==> src/rtl/fft_output_reorder.sv <==
// Ping-pong reorder buffer: converts two-lane bit-reversed FFT output beats
// into a natural-order sample stream with index, last and frame-done markers.
module fft_output_reorder #(
    parameter int unsigned DW = 32
) (
    input  logic          clk,
    input  logic          rst,
    input  logic          in_valid,
    output logic          in_ready,
    input  logic [DW-1:0] in_data0,
    input  logic [DW-1:0] in_data1,
    output logic          out_valid,
    input  logic          out_ready,
    output logic [DW-1:0] out_data,
    output logic [5:0]    out_idx,
    output logic          out_last,
    output logic          frame_done
);

    localparam int unsigned NPTS  = 64;
    localparam int unsigned BEATS = 32;
    localparam int unsigned AW    = 6;
    localparam int unsigned BW    = 5;

    logic [BW-1:0] wr_cnt_q, wr_cnt_d;
    logic [AW-1:0] rd_cnt_q, rd_cnt_d;
    logic          wr_sel_q, wr_sel_d;
    logic          rd_sel_q, rd_sel_d;
    logic [1:0]    full_q,   full_d;
    logic          frame_done_q, frame_done_d;

    logic [DW-1:0] buf0_q [NPTS];
    logic [DW-1:0] buf1_q [NPTS];

    logic          in_fire;
    logic          out_fire;
    logic [AW-1:0] wr_addr0;
    logic [AW-1:0] wr_addr1;

    function automatic logic [AW-1:0] bitrev6(input logic [AW-1:0] a);
        logic [AW-1:0] r;
        for (int i = 0; i < int'(AW); i++) begin
            r[i] = a[int'(AW) - 1 - i];
        end
        return r;
    endfunction

    // Handshake decode and read-side datapath, all from registered state
    always_comb begin
        in_ready   = !full_q[wr_sel_q];
        out_valid  = full_q[rd_sel_q];
        in_fire    = in_valid && in_ready;
        out_fire   = out_valid && out_ready;
        wr_addr0   = bitrev6({wr_cnt_q, 1'b0});
        wr_addr1   = bitrev6({wr_cnt_q, 1'b1});
        out_data   = rd_sel_q ? buf1_q[rd_cnt_q] : buf0_q[rd_cnt_q];
        out_idx    = rd_cnt_q;
        out_last   = out_valid && (rd_cnt_q == AW'(NPTS - 1));
        frame_done = frame_done_q;
    end

    // Next-state for counters, bank selects and full flags
    always_comb begin
        wr_cnt_d     = wr_cnt_q;
        rd_cnt_d     = rd_cnt_q;
        wr_sel_d     = wr_sel_q;
        rd_sel_d     = rd_sel_q;
        full_d       = full_q;
        frame_done_d = 1'b0;

        if (in_fire) begin
            wr_cnt_d = wr_cnt_q + BW'(1);
            if (wr_cnt_q == BW'(BEATS - 1)) begin
                full_d[wr_sel_q] = 1'b1;
                wr_sel_d         = !wr_sel_q;
            end
        end

        // Read completion frees the other bank; it never collides with the write bank
        if (out_fire) begin
            rd_cnt_d = rd_cnt_q + AW'(1);
            if (rd_cnt_q == AW'(NPTS - 1)) begin
                full_d[rd_sel_q] = 1'b0;
                rd_sel_d         = !rd_sel_q;
                frame_done_d     = 1'b1;
            end
        end
    end

    // Control state register
    always_ff @(posedge clk or posedge rst) begin
        if (rst) begin
            wr_cnt_q     <= '0;
            rd_cnt_q     <= '0;
            wr_sel_q     <= 1'b0;
            rd_sel_q     <= 1'b0;
            full_q       <= 2'b00;
            frame_done_q <= 1'b0;
        end else begin
            wr_cnt_q     <= wr_cnt_d;
            rd_cnt_q     <= rd_cnt_d;
            wr_sel_q     <= wr_sel_d;
            rd_sel_q     <= rd_sel_d;
            full_q       <= full_d;
            frame_done_q <= frame_done_d;
        end
    end

    // Sample storage, scattered to natural-order addresses; contents not reset
    always_ff @(posedge clk) begin
        if (in_fire) begin
            if (wr_sel_q) begin
                buf1_q[wr_addr0] <= in_data0;
                buf1_q[wr_addr1] <= in_data1;
            end else begin
                buf0_q[wr_addr0] <= in_data0;
                buf0_q[wr_addr1] <= in_data1;
            end
        end
    end

endmodule

==> config.mk <==
export PLATFORM = ihp-sg13g2
export DESIGN_NAME = fft_output_reorder
export DESIGN_NICKNAME = d
export VERILOG_FILES = /design/src/rtl/fft_output_reorder.sv
export SDC_FILE = /design/constraint.sdc
export NUM_CORES = 2
export LEC_CHECK = 0
export ABC_AREA = 1
export BUFFER_PORTS_ARGS = -buffer_cell sg13g2_buf_2
export CAP_MARGIN = 15
export CORE_UTILIZATION = 56
export DETAILED_ROUTE_END_ITERATION = 7
export GPL_TIMING_DRIVEN = 1
export HOLD_SLACK_MARGIN = 0.05
export PLACE_DENSITY = 0.79
export SETUP_SLACK_MARGIN = 0.5
export SYNTH_ARGS = -nofsm -noshare
export SYNTH_HDL_FRONTEND = slang
export SYNTH_SLANG_ARGS = --single-unit
==> constraint.sdc <==
create_clock -name clk -period 1.9 [get_ports clk]
set_input_delay 0.57 -clock clk [delete_from_list [all_inputs] [get_ports clk]]
set_output_delay 0.57 -clock clk [all_outputs]
set_load 0.03 [all_outputs]
==> key figures <==
Outcome
  – Result of the run: complete, but fails checks
  – Failing checks: fanout limit, setup timing

STA
  – Final period demand of the worst path: 3446 ps
  – Post-route setup slack: -1546 ps
  – Summed negative setup slack over all endpoints: -42850 ps
  – Hold Violations, Final: 0
  – Final worst-path cycle share: 181.4%
  – Post-Route Hold Slack: 284.0 ps
  – Clock skew: 29.13 ps
  – Pins over their slew limit: 0
  – Maximum clock rate: 0.2902 GHz
  – Pin slew with the least headroom to its limit: 488.8 ps
  – Unrepaired setup endpoints after global routing: yes
  – Max-fanout violation count: 4
  – Tightest slew margin relative to the limit: 80.51%
  – Number of setup violations in the final report: 36

Setup path
  – Slowest stage delay, CP: 300 ps
  – Required time of the critical path: 1330 ps
  – Kind of capture point of the worst setup path: output pin
  – Largest fanout on the critical path: 8
  – Nature of the critical path startpoint: flop
  – Arrival time worst endpoint: 2880 ps
  – CP Buf/Inv Count: 13
  – Critical path, cell by cell: buf_8, buf_16, nand2_2, inv_8, buf_16, buf_8, buf_16, buf_16, buf_16, buf_16, buf_8, buf_1, nand2_1, nand3_1, nand3_1, nand3_1, nand2_2, nor2b_2, buf_8, nor2_2, nand2_2, buf_8
  – Type of the worst setup path: flop to output pin
  – Depth of the critical timing path with buffers and inverters included: 22
  – Crit path max-delay family: buffers and inverters
  – Register-to-Register Path Depth: 9
  – Slowest stage cell, crit path: nor2b_2
  – Most common cell type on the critical path: buf_16

Routing
  – Routed length per instance: 36.87 microns
  – Antenna-violating nets left: 0
  – Routed vias: 191.1k
  – Number of detailed-routing iterations run before antenna repair: 5
  – Via-to-Cell Ratio: 6.559
  – Routed Wire Length: 1075 mm
  – Iteration-0 DRC Markers: 19.09k
  – Total DRC errors in the routed layout: 0

Power and ir drop
  – Net switching power: 0.07857 W
  – Switching share of power: 27.02%
  – Maximum vdd ir drop: 28460 uV
  – Relative contribution of combinational cells to total power: 29.7%
  – Sequential share of power: 41.9%
  – Total Power Consumption: 0.2907 W
  – Power density of the placed cells: 624.8 nW/um^2
  – Lkg Pwr: 15560 nW
  – Internal portion of total power: 0.2122 W
  – Relative contribution of the clock network to total power: 28.4%

Die
  – Die Area: 709800 sq um
  – Tap cell count: 0
  – Chip width: 842.5 microns
  – Total I/O pin count: 110
  – Die Ht: 842.5 microns
  – Site row count: 213
  – Core box area: 649700 sq um
  – Initial cell density of the core: 56.20%

Clocking
  – Total number of clock tree sinks: 4112
  – CTS Buf Count: 711
  – Max clock buf depth: 5
  – Clock latency at the later pin of the worst-skew pair: 570 ps
  – Htree depth: 7
  – Clock-pin transition on the worst setup and hold timing paths: 30 ps
  – TritonCTS clock tree: built
  – Post-cts hold buffer count: 0
  – CTS root buffer: buf_16

Global routing
  – GRT Resource Usage Total: 18.30%
  – Maximum number of pins on one net before global-route repair: 17
  – Via count of the first global-routing pass: 177.4k
  – Initial antenna violation count: 11
  – Remaining global-route overflow: 0
  – Wire length of the first global-routing pass: 1490 mm

Synth
  – Dominant cell type by area after synthesis: dfrbpq_1
  – Ys flop type: dfrbpq_1
  – Post-synthesis cell type count: 35
  – Post-Synthesis Cell Area: 365100 sq um
  – Ranking of synthesized cells by instance count: nand2_1, o21ai_1, dfrbpq_1
  – Yosys top cell area share: 55.17%
  – YS warnings: 1
  – Average instance area after synthesis: 16.62 sq um
  – Share of synthesized area occupied by flip-flops and latches: 55.17%
  – Top post-synthesis cells by area: dfrbpq_1, o21ai_1, nand2_1, nand3_1, buf_4
  – Cell with the most instances after synthesis: nand2_1
  – Flops & latches, synth: 4112
  – Synth Instances: 21.98k

Finish
  – Area overhead of the layout relative to synthesis: 27.44%
  – Number of fillers in the final layout: 26.42k
  – Ratio of cells with drive above 1 in the final layout: 13.85%
  – Number of cells in the finished layout apart from fillers: 29.14k
  – Net count of the finished layout: 29.21k
  – Final std cell area, no fill: 465300 sq um

Placed design
  – Cell count after placement: 28.29k
  – Hpwl dp: 791.4 mm
  – Area after DPL: 424000 sq um
  – Buffers added on ports: 109
  – Final weighted congestion of routability-driven global placement: 0.5388

Job
  – Number of max-cap violations: 0

Worst hold path
  – Worst hold path depth: 2
  – Worst hold path type: flop to flop
## placed cells by master (no fill, tap or decap), types with 5 or more instances in the layout
cell	count
nand2_1	5197
o21ai_1	4343
dfrbpq_1	4103
tiehi	4096
nand3_1	2144
buf_1	1677
nand2b_1	1478
buf_16	1050
buf_8	1008
a21oi_1	962
buf_2	916
buf_4	647
inv_1	351
a22oi_1	219
nor2_1	217
nor2b_1	156
nand2_2	149
a21oi_2	104
nor2_2	75
nand3b_1	47
nor2b_2	43
nor3_1	40
nor4_1	32
xnor2_1	11
nor4_2	11
or2_1	9
dfrbpq_2	9
nor3_2	8
a21o_1	8
a221oi_1	7
inv_4	5
## power by group through the flow
| stage | Sequential [W] | Combinational, W | Clock (W) |
|---|---|---|---|
| 2_1_floorplan | 0.122 | 0.0442 | 0 |
| 3_3_place_gp | 0.122 | 0.0734 | 0 |
| 3_5_place_dp | 0.123 | 0.0745 | 0 |
| 4_1_cts | 0.122 | 0.0797 | 0.0816 |
| 5_1_grt | 0.122 | 0.0907 | 0.0849 |
| 6_report | 0.122 | 0.0863 | 0.0827 |
## state kept, by name, indices dropped and copies added, names as in the netlist
register and flops:
buf0_q 2048, buf1_q 2048, frame_done 1, full_q 2
out_idx 6, rd_sel_q 1, wr_cnt_q 5, wr_sel_q 1
## cell type report
type                            instances  area, sq um  area share (%)
Antenna cell                            3        16.33        0.003509
Clock buffer                          713        32340           6.950
Inverter                              363         2048          0.4402
Multi-Input combinational cell      15269       130800           28.11
Sequential cell                      4112       201500           43.29
Tie cell                             4096        29730           6.388
Timing Repair Buffer                 4585        68930           14.81
## cells by family (layout without fill, tap and decap cells)
| group | count (synthesis) | after routing | share of synthesized area (%) |
|---|---|---|---|
| AOI/OAI and AO/OA | 5643 | 5643 | 14.21 |
| and+or+nand+nor | 9615 | 9615 | 21.24 |
| other | 1 | 4099 | 0.001988 |
| xor gates and xnor gates | 11 | 11 | 0.04373 |
| DFF | 4112 | 4112 | 55.17 |
| buffers and inverters | 2593 | 5661 | 9.325 |
## per-stage QoR
| stage | util [%] | setup WS, ps |
|---|---|---|
| after floorplan | - | -57.98 |
| after global placement | 65.25 | -1247 |
| after detailed placement | 65.27 | -1297 |
| after CTS | 71.01 | -1663 |
| after global routing | 71.62 | -1913 |
| final | 71.63 | -1546 |
## per-layer routing
layer / track usage [%] / wire [microns]
Metal5: 0.1579 / 8155
Metal4: 3.696 / 138600
Metal3: 29.01 / 459400
Metal2: 41.68 / 468400
## tightest hold or removal path: stages (launching register included)
cell and delay, ps:
dfrbpq_1 170, nand2_1 40, o21ai_1 40
## worst paths after layout
check	endpoint	start	slack, ps
setup / recovery	out_data[12]	out_idx[0]	-1550
min in group asynchronous	frame_done	rst	620
max in group asynchronous	out_idx[4]	rst	1140
setup reg to reg	buf0_q[49][31]	wr_cnt_q[2]	140
hold reg to reg	buf1_q[16][5]	buf1_q[16][5]	280
hold / removal	buf1_q[16][5]	buf1_q[16][5]	280
## repair_timing
action,4_1_cts,5_1_grt
pin swaps,111,208
setup endpoints to repair,3443,3920
setup buffers,73,58
gates resized for setup,537,403
Power figures use the tool's default switching activity.
